--- src/rtl/param_status_array_if.sv ---
// Request/response bundle for param_status_array: requester drives i_*, the array drives o_*.
interface param_status_array_if #(
    parameter int TAG_WIDTH      = 1,
    parameter int ADDR_WIDTH     = 4,
    parameter int NUM_BLOCKS     = 8,
    parameter int BITS_PER_BLOCK = 1
);
    localparam int ROW_WIDTH = NUM_BLOCKS * BITS_PER_BLOCK;

    logic                  i_valid;
    logic                  i_wen;
    logic [ADDR_WIDTH-1:0] i_addr;
    logic [ROW_WIDTH-1:0]  i_data;
    logic [NUM_BLOCKS-1:0] i_wmask;
    logic [TAG_WIDTH-1:0]  i_tag;
    logic                  i_flush;
    logic                  o_ready;
    logic                  o_valid;
    logic [ROW_WIDTH-1:0]  o_data;
    logic [TAG_WIDTH-1:0]  o_tag;

    modport master (
        output i_valid, i_wen, i_addr, i_data, i_wmask, i_tag, i_flush,
        input  o_ready, o_valid, o_data, o_tag
    );

    modport slave (
        input  i_valid, i_wen, i_addr, i_data, i_wmask, i_tag, i_flush,
        output o_ready, o_valid, o_data, o_tag
    );
endinterface

--- src/rtl/param_status_array.sv ---
// Per-set status store (masked writes, 1-cycle tagged reads) with a self-clearing sweep FSM.
// Optional extra output register stage: define PARAM_STATUS_ARRAY_OUTPUT_REG_EN.
module param_status_array #(
    parameter int TAG_WIDTH      = 1,
    parameter int ADDR_WIDTH     = 4,
    parameter int NUM_BLOCKS     = 8,
    parameter int BITS_PER_BLOCK = 1
) (
    input  logic                gated_clk,
    input  logic                arst_n,
    param_status_array_if.slave bus
);
    localparam int DEPTH     = 2 ** ADDR_WIDTH;
    localparam int ROW_WIDTH = NUM_BLOCKS * BITS_PER_BLOCK;

    typedef enum logic [0:0] {
        ST_SWEEP = 1'b0,
        ST_RUN   = 1'b1
    } state_t;

    state_t                state_r;
    logic [ADDR_WIDTH-1:0] sweep_addr_r;
    logic [ROW_WIDTH-1:0]  mem_r [DEPTH];

    logic                  ready_s;
    logic                  acc_s;
    logic                  wr_acc_s;
    logic                  rd_acc_s;
    logic                  clear_s;
    logic [ADDR_WIDTH-1:0] clr_addr_s;
    logic [ROW_WIDTH-1:0]  rd_row_s;
    logic [ROW_WIDTH-1:0]  wr_row_s;

    logic                  valid_r;
    logic [ROW_WIDTH-1:0]  data_r;
    logic [TAG_WIDTH-1:0]  tag_r;

    // Request qualification and selection of the row being cleared this cycle.
    always_comb begin
        ready_s  = (state_r == ST_RUN) && !bus.i_flush;
        acc_s    = bus.i_valid && ready_s;
        wr_acc_s = acc_s && bus.i_wen;
        rd_acc_s = acc_s && !bus.i_wen;
        clear_s  = (state_r == ST_SWEEP) || bus.i_flush;
        // The flush cycle itself clears row 0, so a flush costs exactly DEPTH unready cycles.
        if (bus.i_flush) begin
            clr_addr_s = {ADDR_WIDTH{1'b0}};
        end else begin
            clr_addr_s = sweep_addr_r;
        end
    end

    // Read-modify-write merge: masked fields take new data, the rest keep the stored value.
    always_comb begin
        rd_row_s = mem_r[bus.i_addr];
        wr_row_s = rd_row_s;
        for (int b = 0; b < NUM_BLOCKS; b++) begin
            if (bus.i_wmask[b]) begin
                wr_row_s[b*BITS_PER_BLOCK +: BITS_PER_BLOCK] = bus.i_data[b*BITS_PER_BLOCK +: BITS_PER_BLOCK];
            end else begin
                wr_row_s[b*BITS_PER_BLOCK +: BITS_PER_BLOCK] = rd_row_s[b*BITS_PER_BLOCK +: BITS_PER_BLOCK];
            end
        end
    end

    assign bus.o_ready = ready_s;

    // Storage array; never reset, the sweep owns initialisation.
    always_ff @(posedge gated_clk) begin
        if (clear_s) begin
            mem_r[clr_addr_s] <= {ROW_WIDTH{1'b0}};
        end else if (wr_acc_s) begin
            mem_r[bus.i_addr] <= wr_row_s;
        end
    end

    // Sweep/run FSM; a flush (in either state) resumes the sweep at row 1 since row 0 is cleared now.
    always_ff @(posedge gated_clk or negedge arst_n) begin
        if (!arst_n) begin
            state_r      <= ST_SWEEP;
            sweep_addr_r <= {ADDR_WIDTH{1'b0}};
        end else if (bus.i_flush) begin
            state_r      <= ST_SWEEP;
            sweep_addr_r <= ADDR_WIDTH'(1'b1);
        end else begin
            case (state_r)
                ST_SWEEP: begin
                    if (sweep_addr_r == {ADDR_WIDTH{1'b1}}) begin
                        state_r      <= ST_RUN;
                        sweep_addr_r <= {ADDR_WIDTH{1'b0}};
                    end else begin
                        state_r      <= ST_SWEEP;
                        sweep_addr_r <= sweep_addr_r + ADDR_WIDTH'(1'b1);
                    end
                end
                ST_RUN: begin
                    state_r      <= ST_RUN;
                    sweep_addr_r <= {ADDR_WIDTH{1'b0}};
                end
                default: begin
                    state_r      <= ST_SWEEP;
                    sweep_addr_r <= {ADDR_WIDTH{1'b0}};
                end
            endcase
        end
    end

    // First response stage: data is zero unless a read was accepted.
    always_ff @(posedge gated_clk or negedge arst_n) begin
        if (!arst_n) begin
            valid_r <= 1'b0;
            data_r  <= {ROW_WIDTH{1'b0}};
            tag_r   <= {TAG_WIDTH{1'b0}};
        end else begin
            valid_r <= rd_acc_s;
            data_r  <= rd_acc_s ? rd_row_s : {ROW_WIDTH{1'b0}};
            tag_r   <= acc_s ? bus.i_tag : {TAG_WIDTH{1'b0}};
        end
    end

`ifdef PARAM_STATUS_ARRAY_OUTPUT_REG_EN
    logic                 valid2_r;
    logic [ROW_WIDTH-1:0] data2_r;
    logic [TAG_WIDTH-1:0] tag2_r;

    // Optional second response stage, re-applying the data mask at the final register.
    always_ff @(posedge gated_clk or negedge arst_n) begin
        if (!arst_n) begin
            valid2_r <= 1'b0;
            data2_r  <= {ROW_WIDTH{1'b0}};
            tag2_r   <= {TAG_WIDTH{1'b0}};
        end else begin
            valid2_r <= valid_r;
            data2_r  <= valid_r ? data_r : {ROW_WIDTH{1'b0}};
            tag2_r   <= tag_r;
        end
    end

    assign bus.o_valid = valid2_r;
    assign bus.o_data  = data2_r;
    assign bus.o_tag   = tag2_r;
`else
    assign bus.o_valid = valid_r;
    assign bus.o_data  = data_r;
    assign bus.o_tag   = tag_r;
`endif

endmodule

--- src/flat_wrapper.sv ---
// flat-port wrapper written by rule: the top's interface ports become plain ports
module param_status_array_flat 
#(
    parameter int TAG_WIDTH      = 1,
    parameter int ADDR_WIDTH     = 4,
    parameter int NUM_BLOCKS     = 8,
    parameter int BITS_PER_BLOCK = 1
)
  (gated_clk, arst_n, bus_i_valid, bus_i_wen, bus_i_addr, bus_i_data, bus_i_wmask, bus_i_tag, bus_i_flush, bus_o_ready, bus_o_valid, bus_o_data, bus_o_tag);
  param_status_array_if #(.TAG_WIDTH(TAG_WIDTH), .ADDR_WIDTH(ADDR_WIDTH), .NUM_BLOCKS(NUM_BLOCKS), .BITS_PER_BLOCK(BITS_PER_BLOCK)) bus_i ();
  input  logic gated_clk;
  input  logic arst_n;
  input wire logic [$bits(bus_i.i_valid)-1:0] bus_i_valid;
  input wire logic [$bits(bus_i.i_wen)-1:0] bus_i_wen;
  input wire logic [$bits(bus_i.i_addr)-1:0] bus_i_addr;
  input wire logic [$bits(bus_i.i_data)-1:0] bus_i_data;
  input wire logic [$bits(bus_i.i_wmask)-1:0] bus_i_wmask;
  input wire logic [$bits(bus_i.i_tag)-1:0] bus_i_tag;
  input wire logic [$bits(bus_i.i_flush)-1:0] bus_i_flush;
  output wire logic [$bits(bus_i.o_ready)-1:0] bus_o_ready;
  output wire logic [$bits(bus_i.o_valid)-1:0] bus_o_valid;
  output wire logic [$bits(bus_i.o_data)-1:0] bus_o_data;
  output wire logic [$bits(bus_i.o_tag)-1:0] bus_o_tag;
  assign bus_i.i_valid = bus_i_valid;
  assign bus_i.i_wen = bus_i_wen;
  assign bus_i.i_addr = bus_i_addr;
  assign bus_i.i_data = bus_i_data;
  assign bus_i.i_wmask = bus_i_wmask;
  assign bus_i.i_tag = bus_i_tag;
  assign bus_i.i_flush = bus_i_flush;
  assign bus_o_ready = bus_i.o_ready;
  assign bus_o_valid = bus_i.o_valid;
  assign bus_o_data = bus_i.o_data;
  assign bus_o_tag = bus_i.o_tag;
  param_status_array #(.TAG_WIDTH(TAG_WIDTH), .ADDR_WIDTH(ADDR_WIDTH), .NUM_BLOCKS(NUM_BLOCKS), .BITS_PER_BLOCK(BITS_PER_BLOCK)) u_core (.gated_clk(gated_clk), .arst_n(arst_n), .bus(bus_i));
endmodule
--- config.mk ---
export PLATFORM = ihp-sg13g2
export DESIGN_NAME = param_status_array_flat
export DESIGN_NICKNAME = d
export VERILOG_FILES = /design/src/rtl/param_status_array_if.sv /design/src/rtl/param_status_array.sv /design/src/flat_wrapper.sv
export SDC_FILE = /design/constraint.sdc
export NUM_CORES = 1
export LEC_CHECK = 0
export BUFFER_PORTS_ARGS = -buffer_cell sg13g2_buf_1
export CAP_MARGIN = 25
export CELL_PAD_IN_SITES_DETAIL_PLACEMENT = 1
export CELL_PAD_IN_SITES_GLOBAL_PLACEMENT = 2
export CORE_UTILIZATION = 45
export DETAILED_ROUTE_END_ITERATION = 12
export HOLD_SLACK_MARGIN = 0.08
export PLACE_DENSITY = 0.84
export SETUP_SLACK_MARGIN = 0.1
export SYNTH_ARGS = -nofsm -noshare
export SYNTH_HDL_FRONTEND = slang
export SYNTH_SLANG_ARGS = --single-unit
--- constraint.sdc ---
create_clock -name gated_clk -period 1.8 [get_ports gated_clk]
set_input_delay 0.09 -clock gated_clk [delete_from_list [all_inputs] [get_ports gated_clk]]
set_output_delay 0.09 -clock gated_clk [all_outputs]
set_load 0.02 [all_outputs]
--- ihp-sg13g2_excerpts/config.mk ---
# From ihp-sg13g2/config.mk (excerpt)
# A value set with ?= is a default, which the design's own settings replace.
export DONT_USE_CELLS += \
sg13g2_lgcp_1 \
sg13g2_sighold \
sg13g2_slgcp_1 \
sg13g2_dfrbp_2
export IO_PLACER_V ?= Metal2
export IO_PLACER_H ?= Metal3
export CORE_MARGIN ?= 17.5
export PLACE_DENSITY ?= 0.65
export MIN_ROUTING_LAYER    ?= Metal2
export MAX_ROUTING_LAYER    ?= Metal5
--- ihp-sg13g2_excerpts/tech.lef ---
# From ihp-sg13g2/lef/sg13g2_tech.lef (excerpt)
LAYER Metal1
  TYPE ROUTING ;
  DIRECTION HORIZONTAL ;
  PITCH 0.42 ;
  WIDTH 0.16 ;
END Metal1
LAYER Metal2
  TYPE ROUTING ;
  DIRECTION VERTICAL ;
  PITCH 0.48 ;
  WIDTH 0.20 ;
END Metal2
LAYER Metal3
  TYPE ROUTING ;
  DIRECTION HORIZONTAL ;
  PITCH 0.42 ;
  WIDTH 0.20 ;
END Metal3
LAYER Metal4
  TYPE ROUTING ;
  DIRECTION VERTICAL ;
  PITCH 0.48 ;
  WIDTH 0.20 ;
END Metal4
LAYER Metal5
  TYPE ROUTING ;
  DIRECTION HORIZONTAL ;
  PITCH 0.42 ;
  WIDTH 0.20 ;
END Metal5
# From ihp-sg13g2/lef/sg13g2_stdcell.lef (excerpt)
SITE CoreSite
  CLASS CORE ;
  SIZE 0.48 BY 3.78 ;
END CoreSite
--- ihp-sg13g2_excerpts/setRC.tcl ---
# From ihp-sg13g2/setRC.tcl (excerpt)
# Resistance in kohm and capacitance in pF, per um of wire. Final timing uses extracted values instead.
set_layer_rc -layer Metal2 -resistance 2.53519E-03 -capacitance 1.69121E-04
set_layer_rc -layer Metal3 -resistance 1.54329E-03 -capacitance 1.82832E-04
set_layer_rc -layer Metal4 -resistance 6.31424E-04 -capacitance 1.66454E-04
set_layer_rc -layer Metal5 -resistance 6.84051E-04 -capacitance 8.57431E-05
set_wire_rc -signal -resistance 2.07259E-03 -capacitance 1.73072E-04
set_wire_rc -clock -resistance 2.48603E-03 -capacitance 1.44812E-04
--- ihp-sg13g2_excerpts/cells.lib ---
/* Parts of the Liberty data used for synthesis and timing (excerpt, values as in the source). It
   holds, for a selection of cell families, the type with the most total area after synthesis of the
   first run. It also covers part of the worst setup path after layout of the first run. Delay
   tables are given for some arcs of that path. Of an arc's conditions, only those that set its
   delay on the path are kept. Other cells, attributes and tables are omitted. */
/* ihp-sg13g2/lib/sg13g2_stdcell_typ_1p20V_25C.lib */
library (sg13g2_stdcell_typ_1p20V_25C) {
  delay_model : table_lookup;
  capacitive_load_unit (1,pf);
  leakage_power_unit : "1pW";
  time_unit : "1ns";
  voltage_unit : "1V";
  nom_temperature : 25;
  nom_voltage : 1.2;
  operating_conditions (sg13g2_stdcell_typ_1p20V_25C) {
    process : 1;
    temperature : 25;
    voltage : 1.2;
  }
  lu_table_template (TIMING_DELAY_7x7ds1) {
    variable_1 : input_net_transition;
    variable_2 : total_output_net_capacitance;
  }
  cell (sg13g2_a21oi_1) {
    area : 9.072;
    cell_leakage_power : 114.477;
    pin (Y) {
      direction : "output";
      function : "!((A1*A2)+B1)";
      max_capacitance : 0.3;
    }
    pin (A1) {
      direction : "input";
      capacitance : 0.00301392;
      rise_capacitance : 0.00298592;
      fall_capacitance : 0.00304192;
    }
    pin (A2) {
      direction : "input";
      capacitance : 0.00304949;
      rise_capacitance : 0.00309582;
      fall_capacitance : 0.00300316;
    }
    pin (B1) {
      direction : "input";
      capacitance : 0.00287829;
      rise_capacitance : 0.0029488;
      fall_capacitance : 0.00280779;
    }
  }
  cell (sg13g2_and3_2) {
    area : 12.7008;
    pin (X) {
      direction : "output";
      function : "(A*B*C)";
      max_capacitance : 0.6;
      timing () {
        related_pin : "B";
        timing_sense : positive_unate;
        timing_type : combinational;
        cell_rise (TIMING_DELAY_7x7ds1) {
          index_1 ("0.0186, 0.0966, 0.174, 0.3294, 0.6408, 1.263, 2.5074");
          index_2 ("0.001, 0.0468, 0.078, 0.1296, 0.216, 0.36, 0.6");
          values ( \
            "0.121094, 0.210044, 0.255274, 0.32805, 0.448608, 0.648675, 0.982184", \
            "0.153584, 0.242931, 0.288392, 0.361214, 0.481827, 0.681967, 1.01656", \
            "0.179479, 0.270298, 0.315952, 0.388795, 0.509439, 0.709676, 1.04321", \
            "0.220003, 0.314374, 0.360346, 0.433504, 0.554166, 0.754666, 1.08818", \
            "0.280307, 0.381701, 0.428512, 0.500585, 0.62096, 0.820976, 1.15489", \
            "0.364509, 0.480918, 0.528895, 0.600924, 0.720674, 0.920686, 1.25366", \
            "0.480071, 0.618376, 0.672422, 0.747682, 0.869313, 1.06818, 1.39952" \
          );
        }
      }
    }
    pin (A) {
      direction : "input";
      capacitance : 0.00255446;
      rise_capacitance : 0.00255073;
      fall_capacitance : 0.00255819;
    }
    pin (B) {
      direction : "input";
      capacitance : 0.00252396;
      rise_capacitance : 0.00257083;
      fall_capacitance : 0.00247709;
    }
    pin (C) {
      direction : "input";
      capacitance : 0.00252784;
      rise_capacitance : 0.00258596;
      fall_capacitance : 0.00246972;
    }
  }
  cell (sg13g2_buf_1) {
    area : 7.2576;
    pin (X) {
      direction : "output";
      function : "A";
      max_capacitance : 0.3;
      timing () {
        related_pin : "A";
        timing_sense : positive_unate;
        timing_type : combinational;
        cell_rise (TIMING_DELAY_7x7ds1) {
          index_1 ("0.0186, 0.0966, 0.174, 0.3294, 0.6408, 1.263, 2.5074");
          index_2 ("0.001, 0.0234, 0.039, 0.0648, 0.108, 0.18, 0.3");
          values ( \
            "0.0497009, 0.115315, 0.158891, 0.230819, 0.350969, 0.551218, 0.884669", \
            "0.0829743, 0.149228, 0.192875, 0.26469, 0.385024, 0.585176, 0.91895", \
            "0.103788, 0.170779, 0.214343, 0.286279, 0.406452, 0.606907, 0.940268", \
            "0.132908, 0.202704, 0.246186, 0.317797, 0.437829, 0.63809, 0.971759", \
            "0.172056, 0.249008, 0.292117, 0.363637, 0.483223, 0.683356, 1.01661", \
            "0.224761, 0.315172, 0.358203, 0.429152, 0.5489, 0.747993, 1.08054", \
            "0.295565, 0.406667, 0.45348, 0.525325, 0.64542, 0.845755, 1.1786" \
          );
        }
      }
    }
    pin (A) {
      direction : "input";
      capacitance : 0.00226339;
      rise_capacitance : 0.00229273;
      fall_capacitance : 0.00223405;
    }
  }
  cell (sg13g2_buf_8) {
    area : 23.5872;
    cell_leakage_power : 692.69;
    pin (X) {
      direction : "output";
      function : "A";
      max_capacitance : 2.4;
    }
    pin (A) {
      direction : "input";
      capacitance : 0.00856578;
      rise_capacitance : 0.00870885;
      fall_capacitance : 0.00842272;
    }
  }
  cell (sg13g2_dfrbpq_1) {
    area : 48.9888;
    cell_leakage_power : 510.516;
    pin (Q) {
      direction : "output";
      function : "IQ";
      max_capacitance : 0.3;
    }
    pin (CLK) {
      direction : "input";
      capacitance : 0.00276968;
      rise_capacitance : 0.00296935;
      fall_capacitance : 0.00253673;
    }
    pin (D) {
      direction : "input";
      capacitance : 0.00141962;
      rise_capacitance : 0.00140953;
      fall_capacitance : 0.00142972;
    }
    pin (RESET_B) {
      direction : "input";
      capacitance : 0.00508666;
      rise_capacitance : 0.00509659;
      fall_capacitance : 0.00507838;
    }
    ff (IQ,IQN) {
      clear : "RESET_B'";
      clocked_on : "CLK";
      next_state : "D";
    }
  }
  cell (sg13g2_mux2_1) {
    area : 18.144;
    cell_leakage_power : 246.339;
    pin (X) {
      direction : "output";
      function : "(!S*A0)+(S*A1)";
      max_capacitance : 0.3;
    }
    pin (A0) {
      direction : "input";
      capacitance : 0.00278055;
      rise_capacitance : 0.00282301;
      fall_capacitance : 0.00273808;
    }
    pin (A1) {
      direction : "input";
      capacitance : 0.00288461;
      rise_capacitance : 0.0029269;
      fall_capacitance : 0.00284232;
    }
    pin (S) {
      direction : "input";
      capacitance : 0.00505031;
      rise_capacitance : 0.00509659;
      fall_capacitance : 0.00500403;
    }
  }
  cell (sg13g2_mux2_2) {
    area : 19.9584;
    pin (X) {
      direction : "output";
      function : "(!S*A0)+(S*A1)";
      max_capacitance : 0.6;
      timing () {
        related_pin : "S";
        timing_sense : negative_unate;
        timing_type : combinational;
        when : "(A0 * !A1)";
        cell_fall (TIMING_DELAY_7x7ds1) {
          index_1 ("0.0186, 0.0966, 0.174, 0.3294, 0.6408, 1.263, 2.5074");
          index_2 ("0.001, 0.0468, 0.078, 0.1296, 0.216, 0.36, 0.6");
          values ( \
            "0.15996, 0.238554, 0.27659, 0.335951, 0.43254, 0.592519, 0.858846", \
            "0.193317, 0.272163, 0.310003, 0.369416, 0.466192, 0.626262, 0.892759", \
            "0.214624, 0.293276, 0.331283, 0.390525, 0.48729, 0.647503, 0.913652", \
            "0.245266, 0.323874, 0.36169, 0.42102, 0.517797, 0.677954, 0.944068", \
            "0.28999, 0.36845, 0.406695, 0.465923, 0.56268, 0.722743, 0.98889", \
            "0.352524, 0.431608, 0.469421, 0.528779, 0.62552, 0.785975, 1.05203", \
            "0.437078, 0.517357, 0.555379, 0.61486, 0.71183, 0.872073, 1.13843" \
          );
        }
      }
    }
    pin (A0) {
      direction : "input";
      capacitance : 0.00277208;
      rise_capacitance : 0.00281155;
      fall_capacitance : 0.0027326;
    }
    pin (A1) {
      direction : "input";
      capacitance : 0.00287527;
      rise_capacitance : 0.00291488;
      fall_capacitance : 0.00283566;
    }
    pin (S) {
      direction : "input";
      capacitance : 0.00504218;
      rise_capacitance : 0.0050886;
      fall_capacitance : 0.00499575;
    }
  }
  cell (sg13g2_nor2_1) {
    area : 7.2576;
    cell_leakage_power : 82.9235;
    pin (Y) {
      direction : "output";
      function : "!(A+B)";
      max_capacitance : 0.3;
    }
    pin (A) {
      direction : "input";
      capacitance : 0.00304068;
      rise_capacitance : 0.00301218;
      fall_capacitance : 0.00306918;
    }
    pin (B) {
      direction : "input";
      capacitance : 0.00291906;
      rise_capacitance : 0.00299277;
      fall_capacitance : 0.00284534;
    }
  }
}
Cells and area after synthesis of the first run, for the excerpt's cell types
{ "synth_cells_by_type": {"columns": ["cell_type", "count", "total_area_um2"], "rows": [
  ["dfrbpq_1", 143, 7005.4],
  ["mux2_1", 127, 2304.3],
  ["buf_8", 20, 471.7],
  ["nor2_1", 65, 471.7],
  ["a21oi_1", 42, 381.0],
  ["mux2_2", 11, 219.5],
  ["buf_1", 8, 58.1],
  ["types not in the excerpt (29)", 219, 2734.3],
  ["all cells", 635, 13646.1]
]} }

Cell delays on the worst setup path of the routed design of the first run
Extracted parasitics: loads include the wires, and delays are computed at the effective capacitance, not at the whole load.
{ "layout_launch": {"path_type": "flip-flop to flip-flop", "launch_clk_at_ns": 0.3650} }
{ "layout_arcs": {"columns": ["cell_type", "pins", "edges", "input_wire_delay_ns", "input_slew_ns", "load_pF", "arc_delay_ns"], "rows": [
  ["dfrbpq_1", "CLK->Q", "rise->rise", 0.0000, 0.0230, 0.0077, 0.1779],
  ["and3_2", "B->X", "rise->rise", 0.0001, 0.0414, 0.0540, 0.2295],
  ["mux2_2", "S->X", "rise->fall", 0.0013, 0.1282, 0.0334, 0.2572],
  ["buf_1", "A->X", "fall->fall", 0.0002, 0.0847, 0.0475, 0.1905],
  ["nor4_2", "B->Y", "fall->rise", 0.0001, 0.1516, 0.0096, 0.1960],
  ["buf_8", "A->X", "rise->rise", 0.0000, 0.1447, 0.0629, 0.1335],
  ["buf_1", "A->X", "rise->rise", 0.0005, 0.0473, 0.0282, 0.1408],
  ["nor2_1", "B->Y", "rise->fall", 0.0007, 0.1208, 0.0075, 0.0710],
  ["a21oi_1", "B1->Y", "fall->rise", 0.0001, 0.0477, 0.0023, 0.0624]
]} }
{ "layout_path_end": {"arrival_time_ns": 1.8269, "t_required_ns": 2.0441, "setup_slack_ns": 0.2172} }

==> results of run 1 <==
==> Yosys cell counts <==
cell | count | area, sq um
nor2_2 | 16 | 174
buf_2 | 10 | 90.7
xnor2_1 | 1 | 14.5
dfrbpq_1 | 143 | 7010
nor2_1 | 65 | 472
mux4_1 | 10 | 381
and3_1 | 2 | 25.4
nor2b_1 | 12 | 109
o21ai_1 | 13 | 118
nand2b_1 | 18 | 163
nor4_2 | 10 | 218
buf_16 | 1 | 45.4
nor4_1 | 8 | 87.1
a221oi_1 | 7 | 102
a21oi_2 | 22 | 319
xor2_1 | 2 | 29.0
inv_4 | 2 | 21.8
tiehi | 1 | 7.26
buf_4 | 13 | 189
a21o_1 | 1 | 12.7
buf_8 | 20 | 472
nand3b_1 | 1 | 12.7
a21oi_1 | 42 | 381
nand3_1 | 7 | 63.5
inv_2 | 2 | 14.5
or4_1 | 6 | 87.1
nand4_1 | 6 | 65.3
inv_1 | 17 | 92.5
or2_1 | 2 | 18.1
nand2_2 | 1 | 10.9
nand2_1 | 7 | 50.8
or3_1 | 6 | 76.2
mux2_1 | 127 | 2300
nor3_1 | 15 | 136
buf_1 | 8 | 58.1
mux2_2 | 11 | 220
==> cells by family (layout without fill, tap and decap cells) <==
kind of cell    after synthesis  count (layout)  synth area share [%]
xor+xnor                      3               3                 0.319
compound gates               85              85                  6.83
other cells                   1             128                0.0532
flops                       143             143                  51.3
simple gates                182             182                  13.0
buf+inv                      73             202                  7.21
mux                         148             148                  21.3
==> how the worst max path moves through the flow <==
| stage | slack [ns] | end | depth (start not counted) |
|---|---|---|---|
| floorplan | 0.38 | u_core.mem_r[2][6]$_DFFE_PP_ | 8 |
| detailed placement | 0.1 | u_core.mem_r[4][0]$_DFFE_PP_ | 8 |
| finish | 0.22 | u_core.mem_r[2][3]$_DFFE_PP_ | 8 |
| global route | 0.11 | u_core.mem_r[3][3]$_DFFE_PP_ | 7 |
| global placement | 0.15 | u_core.mem_r[11][5]$_DFFE_PP_ | 9 |
| CTS | 0.12 | u_core.mem_r[4][0]$_DFFE_PP_ | 7 |
==> timing repair <==
action,in CTS,in global routing
hold buffers,2,0
endpoints found under the setup margin,0,83
gates resized for setup,0,3
setup buffers,0,6
endpoints found under the hold margin,1,0
==> power groups by stage <==
stage | Sequential, mW | Combinational [mW] | Clock (mW)
final | 4.93 | 0.716 | 3.80
after global routing | 4.95 | 0.794 | 4.00
after CTS | 4.93 | 0.712 | 3.84
after detailed placement | 4.97 | 0.701 | 0
after global placement | 4.95 | 0.666 | 0
after floorplan | 4.91 | 0.576 | 0
==> final cells by class <==
type | count | area [sq um] | area share, %
clock buffers | 49 | 1500 | 9.25
inverters | 21 | 129 | 0.792
repair buffers | 117 | 962 | 5.91
tie cells | 128 | 929 | 5.71
clock inverters | 15 | 81.6 | 0.502
flip-flops and latches | 143 | 7010 | 43.1
multi-input cells | 418 | 5650 | 34.7
==> worst min-delay path: stages <==
cell      delay, ns
buf_1          0.08
nand3b_1       0.20
a21oi_1        0.07
==> through the flow <==
stage / hold slack, ns / power [mW] / utilization (%)
final: 0.108 / 9.45 / 55.0
after CTS: 0.0920 / 9.49 / 54.8
after detailed placement: 0.274 / 5.67 / 49.4
after global placement: 0.276 / 5.61 / 49.4
after floorplan: 0.180 / 5.49 / -
after global routing: 0.116 / 9.75 / 55.0
==> metal layers <==
metal   vias up  track usage, %  part of all wire (%)
Metal5        -               0                  0.12
Metal1     2736               -                     -
Metal3       97            12.4                    41
Metal4        6           0.291                   2.1
Metal2     2498            21.6                    56
==> state kept, by name (all words and copies together) (netlist names) <==
| name | cells |
|---|---|
| u_core.bus.o_data | 8 |
| u_core.state_r | 1 |
| u_core.bus.o_tag | 1 |
| u_core.sweep_addr_r | 4 |
| u_core.mem_r | 128 |
| u_core.bus.o_valid | 1 |
==> impl_results.md, run 1 <==
* Cell-by-cell trace of the critical path: and3_2 -> mux2_2 -> buf_1 -> nor4_2 -> buf_8 -> buf_1 -> nor2_1 -> a21oi_1
* Syn Area/Cell at 21.5 sq um
* Hold WC Path Type: in2reg
* Worst Tran Pin Value at 0.489 ns
* Most frequent cells in the layout: 143 x dfrbpq_1, 128 x tiehi, 127 x mux2_1, 95 x buf_1, 65 x nor2_1
* Initial Utilization at 46.2%
* Max-fanout violation count at 1
* Placed Instances at 819
* CTS buffer count at 49
* CP most frequent cell: buf_1
* Crit. End Element: flop
* MaxCap Viol Count at 0
* WL/cell at 30.2 microns
* # port buffers at 36
* Sw Pwr at 1.66 mW
* Req. time, crit path at 2.04 ns
* Htree depth at 5
* Worst-skew pair later-pin latency at 0.37 ns
* Worst Setup SP: u_core.state_r$_DFF_PN0_
* Max Slew Vio Count at 0
* Clock group share of total power at 40.2%
* Max Freq at 632 MHz
* Routability congestion estimate at 0.524
* Hold Crit Depth at 3
* 1st-iter DRT viols at 221
* Setup TNS at 0 ns
* Reg2Reg Setup Slack at 0.22 ns
* Pin count of the biggest net entering global routing at 17
* Logic pwr share at 7.6%
* Layout cell share with drive strength beyond 1 at 15.0%
* Cells on worst reg2reg path at 8
* Slowest CP cell: mux2_2
* Drc violations at 0
* R2r endpoint: u_core.mem_r[2][3]$_DFFE_PP_
* Core area at 29600 sq um
* Leakage power at 858 nW
* Die X at 209 microns
* Gr usage total at 8.32%
* Number of antenna diodes at 0
* Endpoints failing setup at 0
* Cell Area, Placed at 14600 sq um
* Power Dens Cells at 581 nW/um^2
* Seq pwr share at 52.2%
* Hold Fails Final Rpt at 0
* Reg2Reg Launch Point: u_core.state_r$_DFF_PN0_
* Number of global-route vias before repair at 5806
* Final WS setup at 0.217 ns
* CTS root buf: buf_8
* First-pass GRT wire length at 41.6 mm
* Metal3 wire length at 11.2 mm
* Cell variety after synth at 36
* Congestion Overflow GR at 0
* Final wirelength at 27.0 mm
* Vias/cell at 5.99
* Worst Hold Launch: bus_i_valid
* Seq/Total Area, Yosys at 51.3%
* Critical path's largest stage delay at 0.26 ns
* Drt pass-1 iters at 4
* Clock skew at 0.00625 ns
* Worst path bufs/invs at 3
* RSZ-0062 raised after global routing: false
* WL Metal4 at 557 microns
* Worst Path Class, Setup: reg2reg
* Design area at 16300 sq um
* Net Sw Frac at 17.6%
* Synthesis-to-layout area growth at 19.2%
* DRT Metal2 WL at 15.2 mm
* Detail Route Antenna Nets at 0
* #FFs+latches synth at 143
* Via count at 5337
* Crit path max fanout at 8
* Minimum clock period at 1.58 ns
* WHS Endpoint: u_core.bus.o_data[2]$_DFF_PN0_
* Fillers at 1819
* Post-DP HPWL at 20.5 mm
* Rel. slew slack at 80.5%
* Synthesized instance count at 635
* Violated checks: max-fanout violations
* Initial antenna violation count at 0
* N_taps at 0
* Die ar. at 43700 sq um
* Delay-heaviest family, CP: simple AND/OR/NAND/NOR gates
* Ys Warns at 1
* Final nets at 904
* Longest Clk Path Bufs at 3
* Die Ht at 209 microns
* Crit start category: flop
* Most common cell after layout, fill and taps aside: dfrbpq_1
* Status: complete, but fails checks
* Final non-filler cell total at 891
* Tcrit/Tclk final at 87.9%
* Crit path DAT at 1.83 ns
* Internal at 7.79 mW
* Io pins at 37
* CTS tree: built
* Place WS at 0.0955 ns
* Clock sink count at 143
* Rows at 45
* Mapped Area at 13600 sq um
* Register clock-pin slew on the reported worst setup and hold paths at 0.03 ns
* Max VDD drop at 9810 uV
Power figures use the tool's default switching activity.
==> run 2: changes to the inputs <==
--- a/config.mk
+++ b/config.mk
@@ -9,6 +9,7 @@
 export CAP_MARGIN = 25
 export CELL_PAD_IN_SITES_DETAIL_PLACEMENT = 1
 export CELL_PAD_IN_SITES_GLOBAL_PLACEMENT = 2
+export CORE_ASPECT_RATIO = 1.75
 export CORE_UTILIZATION = 45
 export DETAILED_ROUTE_END_ITERATION = 12
 export HOLD_SLACK_MARGIN = 0.08
==> run 2 against run 1 <==
Against the previous run: critical endpoint is now u_core.mem_r[5][7]$_DFFE_PP_; critical path depth rose by 3; setup slack got worse by 0.063 ns; die area rose by 1.1%; via count rose by 1.2%; the flow still finishes with violations (max-fanout violations).
==> impl_results.md, run 2 (same netlist as run 1, synthesis figures left out) <==
* Status: complete, but fails checks
* Violated checks: max-fanout violations
* Vias/cell at 6.06
* Reg2Reg Launch Point: u_core.state_r$_DFF_PN0_
* Power Dens Cells at 581 nW/um^2
* Worst Hold Launch: bus_i_valid
* Max reg flops at 128
* Worst-skew pair later-pin latency at 0.37 ns
* Longest Clk Path Bufs at 3
* Tcrit/Tclk final at 91.4%
* Clock sink count at 143
* Number of global-route vias before repair at 5751
* Max-fanout violation count at 1
* Crit start category: primary input
* Max Slew Vio Count at 0
* WL Metal4 at 1.04 mm
* WL/cell at 31.3 microns
* Cells on worst reg2reg path at 8
* Post-DP HPWL at 20.7 mm
* Number of antenna diodes at 0
* Final WS setup at 0.154 ns
* Gr usage total at 8.63%
* CTS buffer count at 49
* Largest reg by FF count: u_core.mem_r
* # port buffers at 36
* Die Ht at 265 microns
* DRT Metal2 WL at 16.2 mm
* Max VDD drop at 6300 uV
* Minimum clock period at 1.65 ns
* Clock skew at 0.00581 ns
* Cell-by-cell trace of the critical path: dlygate4sd3_1 -> buf_1 -> buf_1 -> nor2b_1 -> mux2_2 -> buf_1 -> nor4_2 -> buf_8 -> buf_2 -> nor2_1 -> a21oi_1
* Drc violations at 0
* 1st-iter DRT viols at 249
* Register clock-pin slew on the reported worst setup and hold paths at 0.03 ns
* Leakage power at 866 nW
* Via count at 5402
* Worst Tran Pin Value at 0.397 ns
* CP most frequent cell: buf_1
* Die ar. at 44200 sq um
* Core area at 29700 sq um
* Routability congestion estimate at 0.483
* Setup TNS at 0 ns
* Rel. slew slack at 84.1%
* Endpoints failing setup at 0
* Crit path DAT at 1.88 ns
* Hold Crit Depth at 4
* Pin count of the biggest net entering global routing at 17
* Initial Utilization at 45.9%
* RSZ-0062 raised after global routing: true
* Max Freq at 608 MHz
* Crit path max fanout at 8
* First-pass GRT wire length at 42.4 mm
* Die X at 167 microns
* R2r endpoint: u_core.mem_r[5][7]$_DFFE_PP_
* Slowest CP cell: dlygate4sd3_1
* Hold Fails Final Rpt at 0
* Htree depth at 5
* Io pins at 37
* Hold WC Path Type: in2reg
* Worst Path Class, Setup: in2reg
* Fillers at 1826
* Worst Setup SP: bus_i_flush
* Most frequent cells in the layout: 142 x dfrbpq_1, 128 x tiehi, 127 x mux2_1, 85 x buf_1, 65 x nor2_1
* MaxCap Viol Count at 0
* Delay-heaviest family, CP: buffers and inverters
* Synthesis-to-layout area growth at 19.8%
* Reg2Reg Setup Slack at 0.18 ns
* Place WS at -0.0179 ns
* Crit. End Element: flop
* CTS tree: built
* Final wirelength at 27.9 mm
* Hold slack at 0.125 ns
* Detail Route Antenna Nets at 0
* Initial antenna violation count at 0
* Final Total Pwr at 9.50 mW
* Metal3 wire length at 10.6 mm
* Drt pass-1 iters at 4
* Congestion Overflow GR at 0
* N_taps at 0
* Req. time, crit path at 2.03 ns
* CTS root buf: buf_8
* Final nets at 905
* Layout cell share with drive strength beyond 1 at 16.0%
* Most common cell after layout, fill and taps aside: dfrbpq_1
* Rows at 60
* Critical path's largest stage delay at 0.35 ns
* Worst path bufs/invs at 6
* WHS Endpoint: u_core.bus.o_data[4]$_DFF_PN0_
run 2: cell types whose count changed in the layout (fill, tap and decap cells not counted), sizes merged:
cell,delta
buf,-3
dlygate4sd3,+4
run 2: layout make-up:
type	count	area, sq um	area share [%]
Sequential cell	143	7010	42.9
Multi-Input combinational cell	418	5660	34.6
Clock buffer	49	1500	9.20
Timing Repair Buffer	118	1030	6.32
Tie cell	128	929	5.68
Inverter	21	129	0.788
Clock inverter	15	81.6	0.500
run 2: worst min-delay path, cell delays in order:
cell and delay (ns):
buf_1 0.07, buf_1 0.11, nand3b_1 0.12, a21oi_1 0.06
run 2: per-layer routing:
metal	part of all wire (%)	GRT usage (%)	vias up
Metal5	0	0	-
Metal4	3.7	0.408	0
Metal3	38	11.4	95
Metal2	58	24.5	2566
Metal1	-	-	2741
run 2: timing repair:
action | 4_1_cts | 5_1_grt
pin swaps | 0 | 4
hold buffers | 6 | 0
endpoints found under the setup margin | 57 | 82
endpoints found under the hold margin | 12 | 0
setup buffers | 0 | 13
resized for setup | 2 | 6
run 2: metrics by stage:
step | util [%] | instances | cell area, sq um
after floorplan | - | 762 | 14600
after global placement | 48.9 | 809 | 14500
after detailed placement | 48.9 | 809 | 14500
after CTS | 54.6 | 879 | 16200
after global routing | 55.0 | 892 | 16300
final | 55.0 | 892 | 16300
run 2: where the power goes:
part | internal, mW | switching (mW)
registers | 4.79 | 0.138
logic | 0.349 | 0.383
clock network | 2.66 | 1.19
total | 7.79 | 1.71
run 2: how the worst max path moves through the flow:
stage                              endpoint  slack [ns]  cells past startpoint
6_report       u_core.mem_r[5][7]$_DFFE_PP_        0.15                     11
3_5_place_dp   u_core.mem_r[6][3]$_DFFE_PP_       -0.02                      9
5_1_grt        u_core.mem_r[8][0]$_DFFE_PP_        0.07                      9
4_1_cts        u_core.mem_r[3][1]$_DFFE_PP_        0.10                      7
3_3_place_gp   u_core.mem_r[7][3]$_DFFE_PP_     -0.0006                      9
2_1_floorplan  u_core.mem_r[2][6]$_DFFE_PP_        0.38                      8
==> run 3: changes to the inputs <==
--- a/config.mk
+++ b/config.mk
@@ -5,8 +5,8 @@
 export SDC_FILE = /design/constraint.sdc
 export NUM_CORES = 1
 export LEC_CHECK = 0
-export BUFFER_PORTS_ARGS = -buffer_cell sg13g2_buf_1
-export CAP_MARGIN = 25
+export BUFFER_PORTS_ARGS = -buffer_cell sg13g2_buf_2
+export CAP_MARGIN = 20
 export CELL_PAD_IN_SITES_DETAIL_PLACEMENT = 1
 export CELL_PAD_IN_SITES_GLOBAL_PLACEMENT = 2
 export CORE_ASPECT_RATIO = 1.75
==> run 3 against run 2 <==
Against the previous run: the flow still finishes with violations (max-fanout violations); sequential share of layout area down 0.62 points; critical path depth down 5; register-to-register slack lost 0.02 ns; setup slack better by 0.0061 ns; global-route usage increased by 0.37 points; sequential power barely moved; wire length increased by 3.8%; clock skew grew 0.0054 ns; core utilization increased by 0.79 points; final area rose by 1.4%.
==> impl_results.md, run 3 (same netlist as run 1, synthesis figures left out) <==
* Via count at 5537
* Final nets at 913
* Net Sw Frac at 17.9%
* Worst Setup SP: u_core.state_r$_DFF_PN0_
* Final Total Pwr at 9.51 mW
* Req. time, crit path at 2.04 ns
* Worst Tran Pin Value at 0.436 ns
* Drc violations at 0
* Max Freq at 610 MHz
* Drt pass-1 iters at 4
* Die Ht at 265 microns
* Metal3 wire length at 10.9 mm
* CTS root buf: buf_8
* Largest reg by FF count: u_core.mem_r
* First-pass GRT wire length at 44.4 mm
* Initial Utilization at 45.9%
* MaxCap Viol Count at 0
* 1st-iter DRT viols at 264
* Pin count of the biggest net entering global routing at 17
* Post-DP HPWL at 21.4 mm
* CTS buffer count at 49
* Htree depth at 5
* Final wirelength at 29.0 mm
* Worst-skew pair later-pin latency at 0.37 ns
* Crit path DAT at 1.88 ns
* Synthesis-to-layout area growth at 21.5%
* Fillers at 1851
* Detail Route Antenna Nets at 0
* Max reg flops at 128
* Clock sink count at 143
* Io pins at 37
* Crit. End Element: flop
* WHS Endpoint: u_core.mem_r[8][5]$_DFFE_PP_
* Number of antenna diodes at 0
* Gr usage total at 9.00%
* Sequential cell area at 7010 sq um
* Sw Pwr at 1.70 mW
* Layout cell share with drive strength beyond 1 at 21.7%
* Logic pwr share at 7.9%
* Endpoints failing setup at 0
* Tcrit/Tclk final at 91.1%
* Reg2Reg Setup Slack at 0.16 ns
* R2r endpoint: u_core.mem_r[13][1]$_DFFE_PP_
* Most common cell after layout, fill and taps aside: dfrbpq_1
* Hold slack at 0.102 ns
* Minimum clock period at 1.64 ns
* Most frequent cells in the layout: 143 x dfrbpq_1, 128 x tiehi, 127 x mux2_1, 65 x nor2_1, 57 x buf_2
* Die X at 167 microns
* Crit start category: flop
* WL Metal4 at 991 microns
* Status: complete, but fails checks
* Hold Crit Depth at 4
* Die ar. at 44200 sq um
* RSZ-0062 raised after global routing: true
* Slowest CP cell: nand4_1
* Congestion Overflow GR at 0
* Leakage power at 849 nW
* N_taps at 0
* Cells on worst reg2reg path at 6
* Reg2Reg Launch Point: u_core.state_r$_DFF_PN0_
* Vias/cell at 6.15
* Internal at 7.81 mW
* Number of global-route vias before repair at 5971
* Power Dens Cells at 574 nW/um^2
* Longest Clk Path Bufs at 3
* Worst Path Class, Setup: reg2reg
* Clock group share of total power at 40.3%
* DRT Metal2 WL at 17.1 mm
* Initial antenna violation count at 0
* CTS tree: built
* Routability congestion estimate at 0.503
* Rel. slew slack at 82.6%
* Register clock-pin slew on the reported worst setup and hold paths at 0.03 ns
* Core area at 29700 sq um
* Seq pwr share at 51.8%
* # port buffers at 36
* Crit path max fanout at 8
* Cell-by-cell trace of the critical path: and3_2 -> mux2_2 -> buf_1 -> nand4_1 -> inv_4 -> mux2_1
* Max Slew Vio Count at 0
* Max VDD drop at 10200 uV
* Violated checks: max-fanout violations
* Hold Fails Final Rpt at 0
* Rows at 60
* Critical path's largest stage delay at 0.33 ns
* Worst Hold Launch: bus_i_data[5]
* WL/cell at 32.2 microns
* Hold WC Path Type: in2reg
* Max-fanout violation count at 1
* Area of the multi-input gates at 5690 sq um
* Clock skew at 0.0112 ns
==> run 3: cell count changes in the layout (fill, tap and decap cells not counted), sizes merged <==
cell,previous run,this run
buf,161,170
dlygate4sd3,6,5
==> run 3: worst max-delay path by stage <==
stage,to,slack (ns)
global placement,u_core.mem_r[12][2]$_DFFE_PP_,-0.27
CTS,u_core.mem_r[2][6]$_DFFE_PP_,0.10
detailed placement,u_core.mem_r[12][3]$_DFFE_PP_,-0.31
finish,u_core.mem_r[13][1]$_DFFE_PP_,0.16
global route,u_core.mem_r[13][1]$_DFFE_PP_,0.07
floorplan,u_core.mem_r[2][6]$_DFFE_PP_,0.38
==> run 3: critical path, delay by kind of cell (launching register included) <==
family	cells	cell delay, ns
buf+inv	2	0.41
flops	1	0.20
mux	2	0.35
simple gates	2	0.55
==> run 3: through the flow <==
stage	std cells	util (%)	area [sq um]	worst slack (ns)	TNS [ns]
after global routing	900	55.8	16600	0.0656	0
after CTS	890	55.2	16400	0.102	0
final	900	55.8	16600	0.160	0
after floorplan	762	-	14600	0.375	0
after global placement	816	49.3	14600	-0.272	-3.72
after detailed placement	816	49.3	14600	-0.308	-5.02
==> run 3: what timing repair did <==
| action | in CTS | in global routing |
|---|---|---|
| endpoints found under the hold margin | 15 | 0 |
| setup buffers | 5 | 10 |
| setup endpoints to repair | 83 | 89 |
| pin swaps | 4 | 9 |
| gates resized for setup | 7 | 15 |
| hold buffers | 5 | 0 |
==> run 3: power groups by stage <==
stage | sequential (mW) | combinational, mW | clock (mW)
6_report | 4.93 | 0.753 | 3.83
4_1_cts | 4.93 | 0.739 | 3.85
5_1_grt | 4.95 | 0.833 | 4.02
2_1_floorplan | 4.91 | 0.576 | 0
3_5_place_dp | 4.95 | 0.717 | 0
3_3_place_gp | 4.94 | 0.682 | 0
==> run 3: final cells by class <==
class,instances,share of cell area (%)
clock buffers,49,9.07
multi-input cells,418,34.3
clock inverters,15,0.492
repair buffers,126,7.51
inverters,21,0.777
flip-flops and latches,143,42.3
tie cells,128,5.60
==> run 3: layer usage <==
metal	global-route usage, %	part of all wire (%)	vias to the layer above
Metal3	11.9	38	126
Metal5	0	0.073	-
Metal4	0.209	3.4	8
Metal1	-	-	2762
Metal2	25.8	59	2641
